[config.mk]
export PLATFORM = ihp-sg13g2
export DESIGN_NAME = keypad_scan_4x4
export DESIGN_NICKNAME = d
export VERILOG_FILES = /design/src/rtl/keypad_scan_4x4.sv
export SDC_FILE = /design/constraint.sdc
export NUM_CORES = 1
export LEC_CHECK = 0
export ABC_AREA = 1
export BUFFER_PORTS_ARGS = -buffer_cell sg13g2_buf_2
export CORE_MARGIN = 18
export CORE_UTILIZATION = 48
export CTS_BUF_LIST = sg13g2_buf_4 sg13g2_buf_8
export DETAILED_ROUTE_END_ITERATION = 10
export GPL_ROUTABILITY_DRIVEN = 1
export PLACE_DENSITY = 0.68
export SETUP_SLACK_MARGIN = 0.05
export SLEW_MARGIN = 20
export SYNTH_ARGS = -nofsm -noshare
export SYNTH_HDL_FRONTEND = slang
export SYNTH_SLANG_ARGS = --single-unit
export TNS_END_PERCENT = 20
[constraint.sdc]
create_clock -name clk -period 1.6 [get_ports clk]
set_input_delay 0.16 -clock clk [delete_from_list [all_inputs] [get_ports clk]]
set_output_delay 0.16 -clock clk [all_outputs]
set_load 0.01 [all_outputs]
[src/rtl/keypad_scan_4x4.sv]
// keypad_scan_4x4: scanning reader for a 4x4 matrix keypad.
// Drives one column at a time and samples the row lines through a 2-flop
// synchronizer. A full scan is debounced and then reported as a 5-bit key code.
//
// Ports:
//   clk          system clock
//   reset        synchronous, active-low reset
//   key_row[3:0] row sense lines, active high, asynchronous to clk
//   key_col[3:0] one-hot column drive (4'b1000 = col 0 ... 4'b0001 = col 3)
//   key_code[4:0] accepted key {1'b0, row, col}; held after release
//   key_valid    one-clk pulse on an accepted press (or an auto-repeat)
//   key_pressed  level, high from acceptance until the release is accepted
//
// Optional feature: define KEY_REPEAT_EN to enable auto-repeat pulses every
// REPEAT_SCANS full scans while a key is held.

module keypad_scan_4x4 #(
  parameter int unsigned CLK_DIV      = 1000,
  parameter int unsigned DEB_SCANS    = 4,
  parameter int unsigned REPEAT_SCANS = 50
) (
  input  logic       clk,
  input  logic       reset,
  input  logic [3:0] key_row,
  output logic [3:0] key_col,
  output logic [4:0] key_code,
  output logic       key_valid,
  output logic       key_pressed
);

  localparam int unsigned DIV_W = $clog2(CLK_DIV);
  localparam int unsigned CNT_W = $clog2(DEB_SCANS + 1);

  // Elaboration-time parameter range checks
  if (CLK_DIV < 4) begin : g_chk_div
    $error("keypad_scan_4x4: CLK_DIV must be >= 4");
  end
  if (DEB_SCANS < 2) begin : g_chk_deb
    $error("keypad_scan_4x4: DEB_SCANS must be >= 2");
  end
  if (REPEAT_SCANS < 1) begin : g_chk_rep
    $error("keypad_scan_4x4: REPEAT_SCANS must be >= 1");
  end

  typedef enum logic [1:0] {
    IDLE     = 2'd0,
    DEBOUNCE = 2'd1,
    PRESSED  = 2'd2,
    RELEASE  = 2'd3
  } state_t;

  logic [3:0]       row_meta;
  logic [3:0]       row_sync;
  logic [DIV_W-1:0] div_cnt;
  logic             tick_c;
  logic [1:0]       col_idx_c;
  logic             row_any_c;
  logic [1:0]       row_idx_c;
  logic             acc_hit;
  logic [3:0]       acc_code;
  logic             prev_hit_c;
  logic             scan_hit_c;
  logic [3:0]       scan_code_c;
  logic             scan_end_c;

  state_t           state, state_nxt;
  logic [3:0]       cand, cand_nxt;
  logic [CNT_W-1:0] cnt, cnt_nxt, cnt_inc_c;
  logic [4:0]       code_nxt;
  logic             valid_nxt;
  logic             pressed_nxt;
  logic             same_key_c;

`ifdef KEY_REPEAT_EN
  localparam int unsigned REP_W = $clog2(REPEAT_SCANS + 1);
  logic [REP_W-1:0] rep_cnt, rep_nxt, rep_inc_c;
`endif

  // Scan tick and column decode
  assign tick_c = (div_cnt == DIV_W'(CLK_DIV - 1));

  always_comb begin
    col_idx_c = 2'd3;
    case (key_col)
      4'b1000: col_idx_c = 2'd0;
      4'b0100: col_idx_c = 2'd1;
      4'b0010: col_idx_c = 2'd2;
      default: col_idx_c = 2'd3;
    endcase
  end

  // Lowest-index row wins within a column
  always_comb begin
    row_any_c = |row_sync;
    row_idx_c = 2'd3;
    if (row_sync[0])      row_idx_c = 2'd0;
    else if (row_sync[1]) row_idx_c = 2'd1;
    else if (row_sync[2]) row_idx_c = 2'd2;
    else                  row_idx_c = 2'd3;
  end

  // Per-scan accumulation: first hit in column order is kept; col 0 starts fresh
  always_comb begin
    prev_hit_c  = (col_idx_c == 2'd0) ? 1'b0 : acc_hit;
    scan_hit_c  = prev_hit_c | row_any_c;
    scan_code_c = prev_hit_c ? acc_code : {row_idx_c, col_idx_c};
    scan_end_c  = tick_c && (col_idx_c == 2'd3);
  end

  // Next-state and registered-output logic, evaluated once per scan end
  always_comb begin
    state_nxt   = state;
    cand_nxt    = cand;
    cnt_nxt     = cnt;
    code_nxt    = key_code;
    valid_nxt   = 1'b0;
    pressed_nxt = key_pressed;
    cnt_inc_c   = cnt + CNT_W'(1);
    same_key_c  = scan_hit_c && (scan_code_c == key_code[3:0]);
`ifdef KEY_REPEAT_EN
    rep_nxt     = rep_cnt;
    rep_inc_c   = rep_cnt + REP_W'(1);
`endif
    if (scan_end_c) begin
      case (state)
        IDLE: begin
          if (scan_hit_c) begin
            state_nxt = DEBOUNCE;
            cand_nxt  = scan_code_c;
            cnt_nxt   = CNT_W'(1);
          end
        end
        DEBOUNCE: begin
          if (!scan_hit_c) begin
            state_nxt = IDLE;
            cnt_nxt   = '0;
          end else if (scan_code_c != cand) begin
            cand_nxt = scan_code_c;
            cnt_nxt  = CNT_W'(1);
          end else if (cnt_inc_c == CNT_W'(DEB_SCANS)) begin
            state_nxt   = PRESSED;
            code_nxt    = {1'b0, cand};
            pressed_nxt = 1'b1;
            valid_nxt   = 1'b1;
            cnt_nxt     = '0;
`ifdef KEY_REPEAT_EN
            rep_nxt     = '0;
`endif
          end else begin
            cnt_nxt = cnt_inc_c;
          end
        end
        PRESSED: begin
          if (same_key_c) begin
`ifdef KEY_REPEAT_EN
            if (rep_inc_c == REP_W'(REPEAT_SCANS)) begin
              valid_nxt = 1'b1;
              rep_nxt   = '0;
            end else begin
              rep_nxt = rep_inc_c;
            end
`endif
          end else begin
            state_nxt = RELEASE;
            cnt_nxt   = CNT_W'(1);
          end
        end
        RELEASE: begin
          if (same_key_c) begin
            // Release bounce: back to held without a new pulse
            state_nxt = PRESSED;
            cnt_nxt   = '0;
`ifdef KEY_REPEAT_EN
            rep_nxt   = '0;
`endif
          end else if (cnt_inc_c == CNT_W'(DEB_SCANS)) begin
            state_nxt   = IDLE;
            pressed_nxt = 1'b0;
            cnt_nxt     = '0;
          end else begin
            cnt_nxt = cnt_inc_c;
          end
        end
        default: begin
          state_nxt = IDLE;
          cnt_nxt   = '0;
        end
      endcase
    end
  end

  // State, datapath and output registers
  always_ff @(posedge clk) begin
    if (!reset) begin
      row_meta    <= '0;
      row_sync    <= '0;
      div_cnt     <= '0;
      key_col     <= 4'b1000;
      acc_hit     <= 1'b0;
      acc_code    <= '0;
      state       <= IDLE;
      cand        <= '0;
      cnt         <= '0;
      key_code    <= '0;
      key_valid   <= 1'b0;
      key_pressed <= 1'b0;
`ifdef KEY_REPEAT_EN
      rep_cnt     <= '0;
`endif
    end else begin
      row_meta <= key_row;
      row_sync <= row_meta;
      div_cnt  <= tick_c ? '0 : div_cnt + DIV_W'(1);
      if (tick_c) begin
        key_col  <= {key_col[0], key_col[3:1]};
        acc_hit  <= scan_hit_c;
        acc_code <= scan_code_c;
      end
      state       <= state_nxt;
      cand        <= cand_nxt;
      cnt         <= cnt_nxt;
      key_code    <= code_nxt;
      key_valid   <= valid_nxt;
      key_pressed <= pressed_nxt;
`ifdef KEY_REPEAT_EN
      rep_cnt     <= rep_nxt;
`endif
    end
  end

endmodule

==> flow_metrics.tcl, run 1 <==
set metrics [dict create \
    run_status "complete, no violations" \
    crit_fanout 7 \
    ir_worst_vdd_uv 5820 \
    crit_type "flop to flop" \
    clk_path_buf_depth 2 \
    crit_path_start_kind "flop" \
    root_buffer "buf_4" \
    routedLengthmetal2_um 3250 \
    antenna_cells 0 \
    finalMaxSlewViolations 0 \
    fill_cells 466 \
    initial_utilization_pct 50.1 \
    power_density_nw_per_um2 414 \
    clkTransAtPathRegs_ns 0.04 \
    dp_hpwl_um 4230 \
    dieWidth_um 126 \
    drv_fanout 0 \
    place_inst 331 \
    worst_setup_path_end_kind "flop" \
    portBuffers 15 \
    clock_latency_ns 0.23 \
    critical_path_required_ns 1.70 \
    routabilityCongestion 0.464 \
    htree_levels 3 \
    period_needed_ns 1.52 \
    maxSlewHeadroom_pct 93.9 \
    seq_area_frac_synth_pct 52.6 \
    finalCritPeriodShare_pct 94.9 \
    final_cells 366 \
    drt_iter0_markers 72 \
    post-route-drc-count 0 \
    synth_top_area_share_pct 52.6 \
    holdCritPathClass "input pin to flop" \
    ys_top_cells_by_area "dfrbpq_1 (53%), nand2_1 (8.9%), inv_1 (6.0%)" \
    cts_hold_buf 0 \
    tritoncts.num_buffers 9 \
    num_vias 1734 \
    grt_max_degree 9 \
    synth-warning-count 1 \
    syn2layout_area_growth_pct 20.2 \
    drtPass1Iterations 4 \
    wl_um 5700 \
    overflow 0 \
    leakagePower_nw 202 \
    avgRoutedWirePerCell_um 15.6 \
    maxCapViolCount 0 \
    seq_area_sq_um 2060 \
    crit_start "key_col[0]" \
    die_h_um 126 \
    ys_seq_elements 42 \
    layout-drive-gt1-share_pct 15.3 \
    rsz0062_at_grt "true" \
    hp-start "key_row[1]" \
    wl_metal3_um 2350 \
    power_mw 1.95 \
    io_pins 17 \
    num_rows 23 \
    netlist_area_sq_um 3910 \
    fmax_mhz 659 \
    finalHoldViolations 0 \
    dr_wl_metal4_um 99 \
    tritoncts "built" \
    antenna_found_initial 0 \
    grt_pass1_wl_um 9340 \
    coreArea_sq_um 7800 \
    syn_inst 272 \
    detail-route-antenna-nets 0 \
    synth.largest_area_cell "dfrbpq_1" \
    multi_input_area_sq_um 1580 \
    grt_pass1_vias 1662 \
    ys_types 25 \
    reg2reg_from "key_col[0]" \
    setup_violations 0 \
    taps 0 \
    syn_avg_cell_area_sq_um 14.4 \
    worst_pin_slew_ns 0.152 \
    fp.dieArea_sq_um 15900 \
    viasPerCell 4.74 \
    clock-sinks 42 \
    fin_skew_ns 0.00691 \
    grtUsageTotal_pct 5.32 \
    arrival_ns 1.62 \
    finalNetCount 368 \
]
-- worst paths after layout --
path,endpoint,slack [ns],depth (start not counted)
setup reg to reg,key_code[0],0.08,14
setup / recovery,key_code[0],0.08,14
hold reg to reg,row_sync[0],0.26,2
hold / removal,row_meta[1],0.08,3
-- cells in the mapped netlist (all sizes together) --
master,n
xor2,1
buf,3
xnor2,3
a22oi,1
nor3,14
nand2,60
nor2,36
nand3,19
and2,3
dfrbpq,42
nand4,1
nand2b,7
nor4,1
tielo,1
o21ai,14
a21oi,12
tiehi,1
inv,45
nor2b,8
-- flip-flops by register name, indices dropped and copies added (netlist names) --
| signal | count |
|---|---|
| cnt | 3 |
| div_cnt | 10 |
| row_sync | 4 |
| acc_code | 4 |
| key_pressed | 1 |
| acc_hit | 1 |
| cand | 4 |
| row_meta | 4 |
| key_code | 4 |
| key_valid | 1 |
| key_col | 4 |
| state | 2 |
-- logic make-up after synthesis --
group	count (synthesis)	synth area share (%)
other	2	0.371
DFF	42	52.6
AOI/OAI and AO/OA	27	6.31
buffers and inverters	48	7.00
xor gates and xnor gates	4	1.48
and+or+nand+nor	149	32.2
-- critical path: stages (launching register included) --
cell      delay [ns]
dfrbpq_2        0.21
nor2_2          0.05
nand2_2         0.07
buf_1           0.09
nand3_1         0.14
nand2_2         0.08
nand2_2         0.06
nand2_2         0.04
nand2_2         0.05
nor2_2          0.06
nand3_1         0.12
nor3_2          0.15
buf_2           0.13
o21ai_1         0.07
a21oi_1         0.07
-- cell type report --
cell class	count	area share [%]
tie cells	43	6.64
clock inverters	6	0.694
clock buffers	9	2.78
inverters	45	5.36
flip-flops and latches	42	43.9
multi-input cells	180	33.6
repair buffers	41	7.02
-- what timing repair did --
item                       in CTS  in global routing
setup endpoints to repair       2                 15
pin swaps                       2                 12
resized for setup               2                  8
setup buffers                   1                 19
-- power by group --
| group | switching [mW] | internal (mW) |
|---|---|---|
| sequential | 0.00362 | 1.43 |
| clock | 0.237 | 0.218 |
| combinational | 0.0431 | 0.0187 |
-- through the flow --
stage	instance area, sq um	TNS, ns	setup slack, ns	hold slack (ns)	util, %
after floorplan	4210	0	0.252	0.241	-
after global placement	4370	0	0.0540	0.242	56.0
after detailed placement	4370	0	0.0606	0.245	56.0
after CTS	4540	0	0.0523	0.0649	58.2
after global routing	4700	-0.291	-0.0548	0.0537	60.3
final	4700	0	0.0816	0.0779	60.3
-- placed cells by master, fill, tap and decap left out --
master    Yosys  layout
a21oi_1      12      12
a22oi_1       1       1
and2_1        3       3
buf_1         3      23
buf_2         0      18
buf_4         0       9
dfrbpq_1     42      38
dfrbpq_2      0       4
inv_1        43      49
inv_2         1       1
inv_4         1       1
nand2_1      48      46
nand2_2      12      14
nand2b_1      7       7
nand3_1      19      19
nand4_1       1       1
nor2_1       32      32
nor2_2        4       4
nor2b_1       6       6
nor2b_2       2       2
nor3_1       12      11
nor3_2        2       3
nor4_1        1       1
o21ai_1      14      14
tiehi         1      42
tielo         1       1
xnor2_1       3       3
xor2_1        1       1
-- layer usage --
layer	track usage [%]	part of all wire [%]
Metal5	0	0
Metal4	0	1.7
Metal3	7.91	41
Metal2	14.2	57
Note: power is estimated with default switching activity, not from simulation.
==> run 2: changes to the inputs <==
--- a/config.mk
+++ b/config.mk
@@ -12,7 +12,7 @@
 export CTS_BUF_LIST = sg13g2_buf_4 sg13g2_buf_8
 export DETAILED_ROUTE_END_ITERATION = 10
 export GPL_ROUTABILITY_DRIVEN = 1
-export PLACE_DENSITY = 0.68
+export PLACE_DENSITY_LB_ADDON = 0.05
 export SETUP_SLACK_MARGIN = 0.05
 export SLEW_MARGIN = 20
 export SYNTH_ARGS = -nofsm -noshare
==> run 2 against run 1 <==
Effect of this change: wire length is 1.3% lower; non-clock buffer count down 7; worst setup slack better by 0.023 ns; combinational power fell by 4.4%; sequential cell count unchanged; die area is the same; clock power barely moved; final area fell by 0.96%; register-to-register slack gained 0.02 ns; maximum frequency grew 1.6%; core utilization decreased by 0.58 points; sequential power hardly changed; critical endpoint is now key_code[3].
==> flow_metrics.tcl, run 2 (synthesis results as in run 1) <==
set metrics [dict create \
    run_status "complete, no violations" \
    final_cells 359 \
    die_h_um 126 \
    detail-route-antenna-nets 0 \
    timing.final.ws_setup_ns 0.105 \
    seq_area_sq_um 2060 \
    ir_worst_vdd_uv 3980 \
    finalCritPeriodShare_pct 93.4 \
    crit_start "key_col[3]" \
    antenna_found_initial 0 \
    place_inst 333 \
    htree_levels 3 \
    clock_latency_ns 0.23 \
    fp.dieArea_sq_um 15900 \
    wl_um 5630 \
    mostFrequentLayoutCell "inv_1" \
    worst_setup_path_end_kind "flop" \
    cpMostUsedCell "nand2_2" \
    maxCapViolCount 0 \
    crit_type "flop to flop" \
    largest_reg_flops 10 \
    post-route-drc-count 0 \
    finalHoldViolations 0 \
    fin_skew_ns 0.00386 \
    crit_fanout 7 \
    multi_input_area_sq_um 1580 \
    dieWidth_um 126 \
    io_pins 17 \
    grt_max_degree 9 \
    clkTransAtPathRegs_ns 0.04 \
    placed_cell_area_sq_um 4380 \
    num_rows 23 \
    max_stage_delay_ns 0.21 \
    place_ws_ns 0.109 \
    hp-start "key_row[0]" \
    finalNetCount 361 \
    finalMaxSlewViolations 0 \
    power_mw 1.95 \
    top_register "div_cnt" \
    grtUsageTotal_pct 5.38 \
    taps 0 \
    clock-sinks 42 \
    crit_slowest_cell "dfrbpq_2" \
    overflow 0 \
    arrival_ns 1.60 \
    grt_pass1_wl_um 9310 \
    fill_cells 447 \
    avgRoutedWirePerCell_um 15.7 \
    holdWs_ns 0.0733 \
    num_vias 1724 \
    clk_path_buf_depth 2 \
    power_density_nw_per_um2 418 \
    tritoncts.num_buffers 9 \
    period_needed_ns 1.50 \
    setup_violations 0 \
    cts_hold_buf 0 \
    dp_hpwl_um 4340 \
    grt_pass1_vias 1675 \
    portBuffers 15 \
    initial_utilization_pct 50.1 \
    finalInstanceArea_sq_um 4660 \
    fmax_mhz 669 \
    drt_iter0_markers 90 \
    reg2reg_from "key_col[3]" \
    antenna_cells 0 \
    root_buffer "buf_4" \
    cp_cell_sequence "inv_4 -> nor2_2 -> nand2_2 -> nand2_2 -> inv_2 -> nor2b_2 -> nand2_2 -> nand2_2 -> xnor2_1 -> nand3_1 -> nor3_2 -> buf_8 -> o21ai_1 -> a21oi_1" \
    leakagePower_nw 210 \
    holdCritPathClass "input pin to flop" \
    final_cell_mix "inv_1 (48), nand2_1 (45), tiehi (42)" \
    crit_path_start_kind "flop" \
    drtPass1Iterations 4 \
    critical_path_required_ns 1.71 \
    worst_pin_slew_ns 0.166 \
    drv_fanout 0 \
    coreArea_sq_um 7800 \
    cp_num_buf_inv 3 \
    layout-drive-gt1-share_pct 14.8 \
    syn2layout_area_growth_pct 19.1 \
    maxSlewHeadroom_pct 93.4 \
    routabilityCongestion 0.455 \
    rsz0062_at_grt "true" \
    tritoncts "built" \
    viasPerCell 4.80 \
    crit_family "simple AND/OR/NAND/NOR gates" \
]
-- run 2: final cells by class --
| class | instances | share of cell area (%) |
|---|---|---|
| Multi-Input combinational cell | 180 | 33.9 |
| Clock buffer | 9 | 2.80 |
| Inverter | 45 | 5.45 |
| Sequential cell | 42 | 44.3 |
| Timing Repair Buffer | 34 | 6.23 |
| Clock inverter | 6 | 0.701 |
| Tie cell | 43 | 6.70 |
-- run 2: final timing paths --
kind | to | cells after the start | slack [ns]
max reg2reg | key_code[3] | 14 | 0.10
max | key_code[3] | 14 | 0.10
min | row_meta[0] | 3 | 0.07
min reg2reg | row_sync[3] | 2 | 0.26
-- run 2: power by group --
part / total (mW) / internal (mW) / switching (mW)
sequential: 1.43 / 1.43 / 0.00323
clock: 0.455 / 0.218 / 0.238
combinational: 0.0591 / 0.0177 / 0.0413
total: 1.95 / 1.66 / 0.282
-- run 2: metrics by stage --
| step | util, % | setup TNS [ns] |
|---|---|---|
| final | 59.7 | 0 |
| after floorplan | - | 0 |
| after global placement | 56.2 | 0 |
| after global routing | 59.7 | -0.145 |
| after detailed placement | 56.2 | 0 |
| after CTS | 58.3 | 0 |
-- run 2: worst register-to-register path, stage delays in order (launching register included) --
cell and delay (ns):
dfrbpq_2 0.21, inv_4 0.04, nor2_2 0.05, nand2_2 0.10, nand2_2 0.08, inv_2 0.04
nor2b_2 0.06, nand2_2 0.05, nand2_2 0.07, xnor2_1 0.11, nand3_1 0.15, nor3_2 0.16
buf_8 0.12, o21ai_1 0.06, a21oi_1 0.07
-- run 2: what timing repair did --
action | CTS | global route
endpoints found under the setup margin | 0 | 14
setup buffers | 0 | 11
gates resized for setup | 0 | 7
-- run 2: layer usage --
metal,GRT usage (%),vias to the layer above,routed length [um]
Metal5,0,-,0
Metal4,0,0,104
Metal3,8.33,26,2310
Metal2,13.9,694,3210
Metal1,-,1004,-
==> run 3: changes to the inputs <==
--- a/config.mk
+++ b/config.mk
@@ -12,7 +12,7 @@
 export CTS_BUF_LIST = sg13g2_buf_4 sg13g2_buf_8
 export DETAILED_ROUTE_END_ITERATION = 10
 export GPL_ROUTABILITY_DRIVEN = 1
-export PLACE_DENSITY_LB_ADDON = 0.05
+export PLACE_DENSITY_LB_ADDON = 0.1
 export SETUP_SLACK_MARGIN = 0.05
 export SLEW_MARGIN = 20
 export SYNTH_ARGS = -nofsm -noshare
==> run 3 against run 2 <==
Effect of this change: register-to-register slack improved by 0.05 ns; global-route usage is 0.14 points lower; total power rose by 0.44%; highest routed layer unchanged; combinational power increased by 6.3%; final cell count down 0.56%; clock skew rose by 0.0026 ns; wire length decreased by 1.8%; die area did not move; largest power group unchanged; clock power rose by 1%; critical path type unchanged; sequential share of layout area grew 0.18 points; sequential cell count is the same.
==> flow_metrics.tcl, run 3 (synthesis results as in run 1) <==
set metrics [dict create \
    rsz0062_at_grt "true" \
    place_inst 331 \
    finalHoldViolations 0 \
    setup_violations 0 \
    fp.dieArea_sq_um 15900 \
    drtPass1Iterations 4 \
    dp_hpwl_um 4170 \
    finalMaxSlewViolations 0 \
    timing.final.ws_setup_ns 0.155 \
    routabilityCongestion 0.454 \
    clk_path_buf_depth 2 \
    finalNetCount 359 \
    largest_reg_flops 10 \
    fill_cells 462 \
    place_ws_ns 0.0699 \
    fin_skew_ns 0.00649 \
    viasPerCell 4.77 \
    avgRoutedWirePerCell_um 15.5 \
    root_buffer "buf_4" \
    post-route-drc-count 0 \
    holdWs_ns 0.0725 \
    grt_pass1_vias 1710 \
    power_mw 1.95 \
    grt_max_degree 9 \
    rrSetupSlack_ns 0.16 \
    seq_area_sq_um 2060 \
    mostFrequentLayoutCell "inv_1" \
    coreArea_sq_um 7800 \
    die_h_um 126 \
    antenna_found_initial 0 \
    layout-drive-gt1-share_pct 16.8 \
    grtUsageTotal_pct 5.24 \
    taps 0 \
    period_needed_ns 1.44 \
    arrival_ns 1.55 \
    worst_pin_slew_ns 0.156 \
    num_vias 1703 \
    crit_path_start_kind "flop" \
    portBuffers 15 \
    maxSlewHeadroom_pct 93.8 \
    drt_iter0_markers 59 \
    fmax_mhz 692 \
    ir_worst_vdd_uv 2670 \
    syn2layout_area_growth_pct 18.8 \
    antenna_cells 0 \
    tritoncts.num_buffers 9 \
    detail-route-antenna-nets 0 \
    worst_setup_path_end_kind "flop" \
    crit_fanout 6 \
    holdCritPathClass "input pin to flop" \
    clock-sinks 42 \
    fin_tns_setup_ns 0 \
    num_rows 23 \
    finalCritPeriodShare_pct 90.3 \
    crit_type "flop to flop" \
    final_cell_mix "inv_1 (47), nand2_1 (43), tiehi (42)" \
    grt_pass1_wl_um 9060 \
    multi_input_area_sq_um 1590 \
    dieWidth_um 126 \
    drv_fanout 0 \
    htree_levels 3 \
    clkTransAtPathRegs_ns 0.04 \
    run_status "complete, no violations" \
    power_density_nw_per_um2 420 \
    final_cells 357 \
    overflow 0 \
    top_register "div_cnt" \
    critical_path_required_ns 1.71 \
    maxCapViolCount 0 \
    leakagePower_nw 208 \
    initial_utilization_pct 50.1 \
    tritoncts "built" \
    io_pins 17 \
    wl_um 5530 \
    clock_latency_ns 0.23 \
]
run 3: path summary, 6_finish.rpt:
kind | cells after the start | end | startpoint
worst max register to register | 15 | key_code[0] | key_col[3]
worst min-delay path | 3 | row_meta[3] | key_row[3]
worst min register to register | 2 | row_sync[2] | row_meta[2]
worst max-delay path | 15 | key_code[0] | key_col[3]
run 3: layout make-up:
class                   count  share of cell area (%)
clock buffers               9                    2.81
flip-flops and latches     42                    44.4
inverters                  45                    5.51
multi-input cells         180                    34.2
clock inverters             6                   0.703
repair buffers             32                    5.66
tie cells                  43                    6.72
run 3: critical path, stage by stage (launching register included):
cell      delay [ns]
dfrbpq_2        0.21
inv_4           0.04
nor2_2          0.05
nand2_2         0.10
nand2_2         0.08
nand2_2         0.09
nand2_2         0.07
nand2_2         0.06
nand2_2         0.03
nand2_2         0.05
nor2_2          0.06
nand3_1         0.11
nor3_2          0.10
buf_2           0.13
o21ai_1         0.07
a21oi_1         0.07
run 3: where the power goes:
| group | internal, mW | switching (mW) | total [mW] |
|---|---|---|---|
| registers | 1.43 | 0.00306 | 1.43 |
| clock network | 0.218 | 0.243 | 0.461 |
| logic | 0.0190 | 0.0437 | 0.0628 |
run 3: timing repair:
action                                  4_1_cts  5_1_grt
endpoints found under the hold margin         0        0
gates resized for setup                       0       14
hold buffers                                  0        0
endpoints found under the setup margin        2       14
pin swaps                                     1        6
setup buffers                                 0       11
run 3: stage by stage:
step                      utilization [%]  cell area (sq um)
after floorplan                         -               4210
after global placement               56.0               4370
after detailed placement             56.0               4370
after CTS                            58.1               4530
after global routing                 59.5               4650
final                                59.5               4650
run 3: routing by layer:
metal	routed length (um)	GRT usage, %	up-vias
Metal5	0	0	-
Metal4	79	0	0
Metal3	2380	8.13	14
Metal2	3070	13.5	689
Metal1	-	-	1000
